<file path="config.mk">
export PLATFORM = asap7
export DESIGN_NAME = cla_adder
export DESIGN_NICKNAME = d
export VERILOG_FILES = /design/src/rtl/cla_adder.sv
export SDC_FILE = /design/constraint.sdc
export NUM_CORES = 1
export LEC_CHECK = 0
export ABC_CLOCK_PERIOD_IN_PS = 120
export BUFFER_PORTS_ARGS = -buffer_cell BUFx2_ASAP7_75t_R
export CAP_MARGIN = 20
export CORE_AREA = 1 1 5.1 5.3
export CORNER = BC
export DETAILED_ROUTE_END_ITERATION = 10
export DIE_AREA = 0 0 6.1 6.3
export SLEW_MARGIN = 20
export SYNTH_ARGS = -nofsm -noshare
export SYNTH_HDL_FRONTEND = slang
export SYNTH_SLANG_ARGS = --single-unit
</file>
<file path="constraint.sdc">
# times in ps, capacitances in fF
create_clock -name clk -period 120 [get_ports clk]
set_clock_uncertainty 10 [all_clocks]
set_input_delay 6 -clock clk [delete_from_list [all_inputs] [get_ports clk]]
set_output_delay 6 -clock clk [all_outputs]
set_load 5 [all_outputs]
</file>
<file path="src/rtl/cla_adder.sv">
`default_nettype none
// ============================================================================
//  Module      : cla_adder
//  Description : Two-level carry-lookahead adder with registered outputs.
//                The operand is split into 4-bit groups. Each group computes
//                its internal carries with lookahead equations and also
//                produces a group generate/propagate pair. A second-level
//                lookahead unit turns those pairs into the group carry-ins,
//                so no carry ripples between bits or between groups.
//  Revision    : 1.0 - initial release
// ----------------------------------------------------------------------------
//  Parameters
//    WIDTH : operand width, a multiple of 4 in the range 4..32
//  Ports
//    clk   in   1      clock, rising edge
//    rst   in   1      synchronous active-high reset
//    A     in   WIDTH  operand A (unsigned or two's complement)
//    B     in   WIDTH  operand B (unsigned or two's complement)
//    CIN   in   1      carry into bit 0
//    SUM   out  WIDTH  registered (A + B + CIN) mod 2^WIDTH
//    COUT  out  1      registered carry out of the MSB
//    OVFL  out  1      registered two's-complement overflow
//  Build option
//    CLA_IN_REG_EN : when defined, A/B/CIN are registered before the adder
//                    and total latency becomes 2 cycles (default: 1 cycle).
// ============================================================================
module cla_adder #(
  parameter int WIDTH = 4
) (
  input  logic             clk,
  input  logic             rst,
  input  logic [WIDTH-1:0] A,
  input  logic [WIDTH-1:0] B,
  input  logic             CIN,
  output logic [WIDTH-1:0] SUM,
  output logic             COUT,
  output logic             OVFL
);

  localparam int c_num_groups = WIDTH / 4;

  // Operands as seen by the adder core (optionally registered).
  logic [WIDTH-1:0] w_a;
  logic [WIDTH-1:0] w_b;
  logic             w_cin;

`ifdef CLA_IN_REG_EN
  logic [WIDTH-1:0] r_a;
  logic [WIDTH-1:0] r_b;
  logic             r_cin;

  always_ff @(posedge clk) begin
    if (rst) begin
      r_a   <= '0;
      r_b   <= '0;
      r_cin <= 1'b0;
    end else begin
      r_a   <= A;
      r_b   <= B;
      r_cin <= CIN;
    end
  end

  assign w_a   = r_a;
  assign w_b   = r_b;
  assign w_cin = r_cin;
`else
  assign w_a   = A;
  assign w_b   = B;
  assign w_cin = CIN;
`endif

  // Bit-level generate / propagate.
  logic [WIDTH-1:0] w_g;
  logic [WIDTH-1:0] w_p;

  assign w_g = w_a & w_b;
  assign w_p = w_a ^ w_b;

  // Group-level generate / propagate and group carry-ins.
  // w_grp_cin[c_num_groups] is the carry out of the whole word.
  logic [c_num_groups-1:0] w_grp_g;
  logic [c_num_groups-1:0] w_grp_p;
  logic [c_num_groups:0]   w_grp_cin;

  // Per-bit carry into each bit position.
  logic [WIDTH-1:0] w_carry;

  generate
    for (genvar gi = 0; gi < c_num_groups; gi++) begin : g_group
      logic [3:0] w_lg;
      logic [3:0] w_lp;
      logic       w_ci;

      assign w_lg = w_g[4*gi +: 4];
      assign w_lp = w_p[4*gi +: 4];
      assign w_ci = w_grp_cin[gi];

      // Flat sum-of-products carries: every carry depends only on g, p and
      // the group carry-in, never on a neighbouring carry.
      assign w_carry[4*gi]     = w_ci;
      assign w_carry[4*gi + 1] = w_lg[0]
                               | (w_lp[0] & w_ci);
      assign w_carry[4*gi + 2] = w_lg[1]
                               | (w_lp[1] & w_lg[0])
                               | (w_lp[1] & w_lp[0] & w_ci);
      assign w_carry[4*gi + 3] = w_lg[2]
                               | (w_lp[2] & w_lg[1])
                               | (w_lp[2] & w_lp[1] & w_lg[0])
                               | (w_lp[2] & w_lp[1] & w_lp[0] & w_ci);

      assign w_grp_g[gi] = w_lg[3]
                         | (w_lp[3] & w_lg[2])
                         | (w_lp[3] & w_lp[2] & w_lg[1])
                         | (w_lp[3] & w_lp[2] & w_lp[1] & w_lg[0]);
      assign w_grp_p[gi] = &w_lp;
    end
  endgenerate

  // Second-level lookahead. For group j the carry-in is
  //   OR over k<j of ( G[k] & P[k+1] & ... & P[j-1] )  |  CIN & P[0] & ... & P[j-1]
  // The loops only unroll into that flat two-level expression.
  always_comb begin
    logic acc;
    logic term;
    w_grp_cin = '0;
    acc       = 1'b0;
    term      = 1'b0;
    for (int j = 0; j <= c_num_groups; j++) begin
      term = w_cin;
      for (int m = 0; m < j; m++) begin
        term = term & w_grp_p[m];
      end
      acc = term;
      for (int k = 0; k < j; k++) begin
        term = w_grp_g[k];
        for (int m = k + 1; m < j; m++) begin
          term = term & w_grp_p[m];
        end
        acc = acc | term;
      end
      w_grp_cin[j] = acc;
    end
  end

  logic [WIDTH-1:0] w_sum;
  logic             w_cout;
  logic             w_ovfl;

  assign w_sum  = w_p ^ w_carry;
  assign w_cout = w_grp_cin[c_num_groups];
  // Overflow: carry into the sign bit differs from carry out of it.
  assign w_ovfl = w_carry[WIDTH-1] ^ w_cout;

  always_ff @(posedge clk) begin
    if (rst) begin
      SUM  <= '0;
      COUT <= 1'b0;
      OVFL <= 1'b0;
    end else begin
      SUM  <= w_sum;
      COUT <= w_cout;
      OVFL <= w_ovfl;
    end
  end

endmodule
`default_nettype wire

</file>
==> metrics.cfg, run 1 <==
[floorplanning]
num_rows = 15
core_area_sq_um = 16.4
chipWidth_um = 6.10
dieArea_sq_um = 38.4
start_util_pct = 28.4
fp.dieH_um = 6.30
pin_count = 17

[yosys]
ys.warnings.count = 1
syn_nets = 50
synth_seq_cells = 6
synth_xor_area_share_pct = 10.3
yosys.cell_types.count = 17
yosys.area.top_type = DFFHQNx1
synth_comb_area_leader = compound AO/OA/AOI/OAI gates
synth_area_leaders = DFFHQNx1 (38%), FAx1 (8.8%), INVx1 (7.5%)
syn_area_per_cell_sq_um = 0.126
synth_compound_area_share_pct = 15.6
yosys.area_share.simple_pct = 15.0
synth_top_area_share_pct = 37.5
synthCells = 37
synth_fa_ha_area_share_pct = 11.6
seq_area_frac_synth_pct = 37.5
synthesis.area_sq_um = 4.67

[routing]
viasPerCell = 3.67
drc = 0
wl_um = 67
m2_length_um = 17
wl_m3_um = 27
vias = 338
wl_m4_um = 15
wire_per_inst_um = 0.728
firstDrtPassIters = 2
final_antenna_net_count = 0
first_iter_violations = 4

[sta]
timing.fmax_mhz = 9800
period_minus_slack_ps = 102
relSlewSlack_pct = 85.5
worstMarginPinSlew_ps = 46.5
maxSlewViolCount = 0
finalCritPeriodShare_pct = 85.1
rsz0062_at_grt = no
setup_viol = 0
hold_viol = 0

[power_and_ir_drop]
total_power_w = 0.000226
power.density_mw_per_mm2 = 30500
p_leak_nw = 4.29
vdd_drop_max_v = 0.00512

[layout]
syn_to_final_growth_pct = 58.7
instances_no_fill = 92
finalNetCount = 77
fin_area_sq_um = 7.41
drive_gt1_share_pct = 61.3
diodes = 0

[clock_tree]
cts.htree.levels = 1
cts.sinks = 6
cts_tree = done
cts_root_buffer = BUFx2
clk_pin_slew_ps = 9
cts_buffer_depth = 2
cts_buffers = 3
post-cts-setup-buffers = 0

[setup_path]
cp-end-kind = primary output
worstPathMaxFanout = 1
critPathKind = register to primary output
start_kind = register
worstPathArrival_ps = 86
crit_required_ps = 104

[placed_design]
port_buffers = 16
dpl_cell_area_sq_um = 6.97
hpwl_um = 63.1
gp_congestion = 0.462
placed_cells = 86

[global_routing]
grt_max_degree = 6
grt_pass1_vias = 387
overflow = 0
grt_pass1_wl_um = 134
grt_use_total_pct = 2.83

[flow_run]
cap_violations = 0

[min_path]
hold_class = primary input to register

[run_status]
status = finished clean

## critical path, cell delays in order, from the launching register on
cell and delay, ps:
DFFHQNx1 35, INVx1 6, BUFx2 19
## metrics by stage
step                hold WS (ps)  setup WS, ps  TNS [ps]  utilization [%]
finish                      2.00          17.9         0             45.2
global route                1.36          13.9         0             45.2
CTS                        0.619          17.3         0             44.7
detailed placement          17.9         -12.5     -40.2             42.5
global placement            18.1         -11.9     -39.1             42.5
floorplan                  -8.79          5.20         0                -
## state kept, by name, indices dropped and copies added, names as in the netlist
name  flops
OVFL      1
SUM       4
COUT      1
## kinds of logic (layout without fill, tap and decap cells)
family / Yosys count / after routing
xor+xnor: 3 / 3
fa+ha+maj: 3 / 3
buf+inv: 10 / 35
simple gates: 8 / 8
flops: 6 / 6
compound gates: 7 / 7
## Yosys cell counts (all sizes together)
cell type and n:
OR3 1, DFFHQN 6, AND2 3, AND3 1
NAND2 1, OAI21 1, XOR2 1, NOR2 2
AO21 3, OA21 1, FA 2, XNOR2 2
MAJ 1, INV 10, OA211 2
## timing repair
| item | CTS | global route |
|---|---|---|
| resized for setup | 0 | 0 |
| hold endpoints to repair | 3 | 1 |
| hold buffers | 2 | 1 |
## where the power goes
part	leakage [nW]	internal, W	switching (W)	total (W)
combinational	3.20	0.0000401	0.0000390	0.0000791
clock	0.130	0.0000331	0.0000249	0.0000579
sequential	0.960	0.0000870	0.00000209	0.0000891
total	4.29	0.000160	0.0000659	0.000226
## final cells by class
| cell class | instances | area (sq um) |
|---|---|---|
| Fill cell | 92 | 9.00 |
| Multi-Input combinational cell | 21 | 2.45 |
| Sequential cell | 6 | 1.75 |
| Timing Repair Buffer | 22 | 1.65 |
| Tap cell | 30 | 0.875 |
| Inverter | 10 | 0.467 |
| Clock buffer | 3 | 0.219 |
## metal layers
metal / vias up / part of all wire, % / GRT usage, %
M5: 0 / 9.0 / 2.83
M4: 10 / 22 / 2.98
M6: 0 / 0 / 0
M1: 159 / - / -
M7: - / 0 / 0
M2: 150 / 25 / 4.22
M3: 19 / 40 / 4.39
## layout by cell type, fill, tap and decap left out
cell type and count:
MAJx2 1, INVx2 2, BUFx3 3, OA211x2 2, AND3x1 1, OA21x2 1, FAx1 2, OR3x1 1
XOR2x2 1, INVx1 8, BUFx2 22, OAI21x1 1, AND2x2 3, NAND2x1 1, XNOR2x2 2, NOR2x1 2
DFFHQNx1 6, AO21x2 1, AO21x1 2
## final timing paths
kind,from,endpoint,cells after the start
worst max-delay path,OVFL$_SDFF_PP0_,OVFL,2
worst min-delay path,B[1],SUM[1]$_SDFF_PP0_,4
(Power assumes the default switching activity.)
==> run 2, diff against run 1 <==
Settings changed: CTS_BUF_LIST set to BUFx4_ASAP7_75t_R, SKIP_LAST_GASP set to 1.
==> metrics.cfg, run 2 (same netlist as run 1, synthesis figures left out) <==
[power_and_ir_drop]
combPwrFrac_pct = 33.1  ; -1.9 points
power_frac_seq_pct = 34.4  ; -5.0 points
p_leak_nw = 4.61  ; +7.3%
swShare_pct = 26.0  ; -3.1 points
power.density_mw_per_mm2 = 33000  ; +7.9%
vdd_drop_max_v = 0.00626  ; +22%
p_clk_share_pct = 32.5  ; +6.9 points
power_switching_w = 0.0000674  ; +2.3%
p_int_w = 0.000192  ; +20%

[global_routing]
busiest_layer = M3
use_m2_pct = 4.62  ; +0.41 points
overflow = 0  ; unchanged
grt_pass1_wl_um = 140  ; +4.5%
grtUsagem3_pct = 4.64  ; +0.24 points
grt_pass1_vias = 418  ; +8.0%
grt_use_total_pct = 2.95  ; +0.11 points
grt_max_degree = 6  ; unchanged
m4_usage_pct = 2.87  ; -0.11 points

[layout]
drive_gt1_share_pct = 64.2  ; +2.9 points
diodes = 0  ; unchanged
layout_common_cells = BUFx2 (24), INVx1 (8), DFFHQNx1 (6)
largest_reg_flops = 4  ; unchanged
final_common_cell = BUFx2
top_register = SUM
reg_top3 = SUM: 4 flops, COUT: 1 flops, OVFL: 1 flops
instances_no_fill = 97  ; +5.4%
finalNetCount = 82  ; +6.5%
syn_to_final_growth_pct = 68.4

[floorplanning]
core_area_sq_um = 16.4  ; unchanged
chipWidth_um = 6.10  ; unchanged
fp.dieH_um = 6.30  ; unchanged
pin_count = 17  ; unchanged
dieArea_sq_um = 38.4  ; unchanged
num_rows = 15  ; unchanged
start_util_pct = 28.4  ; unchanged

[placed_design]
gp_congestion = 0.462  ; unchanged
placed_cells = 86  ; unchanged
port_buffers = 16  ; unchanged
dpl_worst_slack_ps = -12.5  ; unchanged
hpwl_um = 63.1  ; unchanged

[clock_tree]
post-cts-setup-buffers = 0  ; unchanged
cts_tree = done
cts_root_buffer = BUFx4
cts_buffers = 3  ; unchanged
cts_buffer_depth = 2  ; unchanged
ctsResizeCount = 0  ; unchanged
cts.sinks = 6  ; unchanged
clk_pin_slew_ps = 8  ; about the same
holdBufCountCts = 8  ; +6
cts.htree.levels = 1  ; unchanged

[routing]
wl_um = 69  ; +3.0%
first_iter_violations = 6  ; +2
vias = 359  ; +6.2%
viasPerCell = 3.70  ; +0.74%
final_antenna_net_count = 0  ; unchanged
wire_per_inst_um = 0.711  ; -2.3%
drc = 0  ; unchanged
firstDrtPassIters = 2  ; unchanged

[setup_path]
critPathKind = primary input to register
start_kind = primary input
worstPathArrival_ps = 124  ; +38 ps
worstPathMaxFanout = 2  ; +1
startpoint = CIN
cp-end-kind = register
crit_required_ps = 134  ; +30 ps

[flow_run]
cap_violations = 0  ; unchanged

[sta]
worstMarginPinSlew_ps = 46.3  ; -0.256 ps
hold_viol = 0  ; unchanged
finalCritPeriodShare_pct = 91.6  ; +6.6 points
setup_viol = 0  ; unchanged
relSlewSlack_pct = 85.5  ; about the same
maxSlewViolCount = 0  ; unchanged
layout_setup_ws_ps = 10.1  ; -7.88 ps
rsz0062_at_grt = no
timing.fmax_mhz = 9100  ; -7.2%
period_minus_slack_ps = 110  ; +7.88 ps

[min_path]
hold_start = A[2]
hold_class = primary input to register

[run_status]
status = finished clean

[run 2: cell count changes in the layout (fill, tap and decap cells not counted), sizes merged]
cell	before	now
BUF	25	30
[run 2: power by group through the flow]
stage               combinational, W  sequential (W)   clock, W
global route               0.0000898       0.0000894  0.0000896
floorplan                  0.0000520       0.0000907          0
global placement           0.0000768       0.0000908          0
finish                     0.0000856       0.0000892  0.0000841
CTS                        0.0000863       0.0000892  0.0000847
detailed placement         0.0000770       0.0000908          0
[run 2: cell type report]
cell class              instances  area, sq um
inverters                      10        0.467
clock buffers                   3        0.306
well taps                      30        0.875
multi-input cells              21         2.45
repair buffers                 27         2.01
flip-flops and latches          6         1.75
fillers                        87         8.54
[run 2: final timing paths]
| check | slack (ps) | endpoint | depth (start not counted) |
|---|---|---|---|
| worst max-delay path | 10 | SUM[1]$_SDFF_PP0_ | 6 |
| worst min-delay path | 0.5 | OVFL$_SDFF_PP0_ | 4 |
[run 2: critical path: stages]
cell    delay [ps]
BUFx2           11
BUFx2           14
FAx1            25
FAx1            37
BUFx2           18
AND2x2          14
[run 2: through the flow]
step | util [%] | total power (W) | hold WS (ps) | instance area, sq um | setup TNS, ps
after floorplan | - | 0.000143 | -8.79 | 4.67 | 0
after global placement | 42.5 | 0.000168 | 18.1 | 6.97 | -39.1
after detailed placement | 42.5 | 0.000168 | 17.9 | 6.97 | -40.2
after CTS | 47.9 | 0.000260 | 0.695 | 7.86 | 0
after global routing | 47.9 | 0.000269 | 1.43 | 7.86 | 0
final | 47.9 | 0.000259 | 0.491 | 7.86 | 0
[run 2: per-layer routing]
layer	vias to the layer above	wire length, um
M7	-	0
M6	0	0
M5	0	6
M4	10	14
M3	19	29
M2	161	18
M1	169	-
==> run 3, diff against run 2 <==
Settings changed: ABC_AREA set to 1, PLACE_DENSITY set to 0.66.
==> metrics.cfg, run 3 <==
[clock_tree]
cts_tree = done
clk_pin_slew_ps = 8  ; about the same
cts_buffers = 3  ; unchanged
cts_buffer_depth = 2  ; unchanged
cts.sinks = 6  ; unchanged
post-cts-setup-buffers = 0  ; unchanged
cts_root_buffer = BUFx4
cts.htree.levels = 1  ; unchanged

[power_and_ir_drop]
total_power_w = 0.000292  ; +13%
p_leak_nw = 6.00  ; +30%
swShare_pct = 31.8  ; +5.7 points
combPwrFrac_pct = 40.2  ; +7.1 points
p_clk_share_pct = 29.3  ; -3.2 points
power.density_mw_per_mm2 = 28700  ; -13%
p_int_w = 0.000199  ; +3.8%
vdd_drop_max_v = 0.00779  ; +25%
power_switching_w = 0.0000927  ; +37%
power_frac_seq_pct = 30.5  ; -3.9 points

[routing]
final_antenna_net_count = 0  ; unchanged
wire_per_inst_um = 0.810  ; +14%
vias = 497  ; +38%
viasPerCell = 4.11  ; +11%
wl_m4_um = 11  ; -21%
drc = 0  ; unchanged
firstDrtPassIters = 2  ; unchanged
wl_um = 98  ; +42%
first_iter_violations = 8  ; +2
wl_m3_um = 46  ; +59%
m2_length_um = 31  ; +72%

[layout]
fillers = 87  ; unchanged
reg_top3 = SUM: 4 flops, COUT: 1 flops, OVFL: 1 flops
top_register = SUM
final_util_pct = 61.9  ; +14 points
drive_gt1_share_pct = 53.8  ; -10 points
diodes = 0  ; unchanged
syn_to_final_growth_pct = 56.7
largest_reg_flops = 4  ; unchanged
layout_common_cells = BUFx2 (22), BUFx3 (11), INVx1 (10), NAND2x1 (10), DFFHQNx1 (6)
final_common_cell = BUFx2
finalNetCount = 106  ; +29%

[floorplanning]
num_rows = 15  ; unchanged
pin_count = 17  ; unchanged
core_area_sq_um = 16.4  ; unchanged
start_util_pct = 39.5  ; +11 points
fp.dieH_um = 6.30  ; unchanged
dieArea_sq_um = 38.4  ; unchanged
chipWidth_um = 6.10  ; unchanged

[global_routing]
busiest_layer = M3
overflow = 0  ; unchanged
grt_use_total_pct = 4.04  ; +1.1 points
use_m2_pct = 5.96  ; +1.3 points
grt_max_degree = 7  ; +1
grt_pass1_wl_um = 193  ; +38%
grt_pass1_vias = 550  ; +32%
grtUsagem3_pct = 8.14  ; +3.5 points
m4_usage_pct = 2.41  ; -0.46 points

[yosys]
synthesis.area_sq_um = 6.47  ; +39%
async_flop_share_pct = 0  ; unchanged
synthCells = 56  ; +51%
seq_area_frac_synth_pct = 27.0  ; -10 points
ys.warnings.count = 1  ; unchanged
syn_nets = 69  ; +38%
yosys.cell_types.count = 19  ; +2
synth_ff_type = DFFHQNx1
synth_top_area_share_pct = 27.0  ; -10 points
yosys.area.top_type = DFFHQNx1
synth_area_leaders = DFFHQNx1 (27%), NAND2x1 (14%), AOI21x1 (9.0%)
synth_seq_cells = 6  ; unchanged
synth_common_cells = INVx1 (10), NAND2x1 (10), DFFHQNx1 (6), AOI21x1 (5)
syn_area_per_cell_sq_um = 0.116  ; -8.3%

[sta]
finalCritPeriodShare_pct = 95.3  ; +3.7 points
timing.fmax_mhz = 8740  ; -3.9%
rsz0062_at_grt = no
worstMarginPinSlew_ps = 37.9  ; -8.32 ps
relSlewSlack_pct = 88.1  ; +2.6 points
period_minus_slack_ps = 114  ; +4.46 ps
finalSetupTns_ps = 0  ; unchanged
holdWs_ps = 5.03  ; +4.54 ps
hold_viol = 0  ; unchanged
maxSlewViolCount = 0  ; unchanged
setup_viol = 0  ; unchanged

[placed_design]
port_buffers = 16  ; unchanged
hpwl_um = 90.6  ; +44%
gp_congestion = 0.489  ; +5.8%

[setup_path]
cp-end-kind = register
worstPathArrival_ps = 129  ; +5 ps
worstPathMaxFanout = 3  ; +1
crit_required_ps = 135  ; about the same
critPathKind = primary input to register
startpoint = B[0]
start_kind = primary input
endpoint = OVFL$_SDFF_PP0_

[run_status]
status = finished clean

[flow_run]
cap_violations = 0  ; unchanged

[min_path]
hold_class = primary input to register

## run 3: cell count changes after synthesis, sizes merged, moves of 2 or more
cell,previous run,this run
NAND2,1,11
AOI21,0,5
NOR2,2,5
XNOR2,2,0
OAI21,1,3
INV,10,14
OA211,2,0
AO21,3,1
## run 3: critical path, stage by stage
cell     delay [ps]
BUFx2            13
FAx1             19
AOI21x1          18
NAND2x2          10
NOR2x2           11
NOR2x2           14
INVx3             8
NAND2x1           7
AOI21x1           9
BUFx2            14
## run 3: worst min-delay path by stage
stage | startpoint | depth (start not counted) | slack [ps] | end
3_3_place_gp | rst | 2 | 12 | OVFL$_SDFF_PP0_
3_5_place_dp | rst | 2 | 12 | OVFL$_SDFF_PP0_
2_1_floorplan | CIN | 2 | 8 | SUM[0]$_SDFF_PP0_
5_1_grt | B[2] | 4 | 7 | SUM[2]$_SDFF_PP0_
6_report | B[3] | 6 | 5 | COUT$_SDFF_PP0_
4_1_cts | B[3] | 6 | 5 | COUT$_SDFF_PP0_
## run 3: cell type report
type                            count  area (sq um)  share of cell area [%]
Clock buffer                        3         0.306                    3.02
Inverter                           14         0.700                    6.90
Multi-Input combinational cell     35          3.95                    38.9
Sequential cell                     6          1.75                    17.2
Tap cell                           30         0.875                    8.62
Timing Repair Buffer               33          2.57                    25.3
## run 3: power by group through the flow
stage / Sequential [W] / Clock [W] / Combinational (W)
3_5_place_dp: 0.0000905 / 0 / 0.000111
6_report: 0.0000888 / 0.0000854 / 0.000117
5_1_grt: 0.0000892 / 0.0000891 / 0.000123
4_1_cts: 0.0000889 / 0.0000860 / 0.000118
3_3_place_gp: 0.0000904 / 0 / 0.000110
2_1_floorplan: 0.0000903 / 0 / 0.0000747
## run 3: metrics by stage
| step | instances | setup WS [ps] | cell area (sq um) |
|---|---|---|---|
| floorplan | 56 | -16.1 | 6.47 |
| global placement | 112 | -19.2 | 9.40 |
| detailed placement | 112 | -20.9 | 9.40 |
| CTS | 121 | 4.90 | 10.1 |
| global route | 121 | 0.951 | 10.1 |
| finish | 121 | 5.59 | 10.1 |
## run 3: layer usage
metal	part of all wire [%]	up-vias
M1	-	229
M2	32	237
M3	47	20
M4	11	11
M5	7.1	0
M6	0	0
M7	0	-
## run 3: repair_timing
action                                 CTS  global route
setup endpoints to repair                0             0
endpoints found under the hold margin    6             0
resized for setup                        0             0
hold buffers                             6             0
## run 3: cells by family (layout without fill, tap and decap cells)
kind of cell    Yosys count  in the layout  share of synthesized area [%]
xor+xnor                  2              2                           5.18
buf+inv                  15             50                           11.9
compound gates           10             10                           17.3
flops                     6              6                           27.0
simple gates             21             21                           32.2
fa+ha+maj                 2              2                           6.31
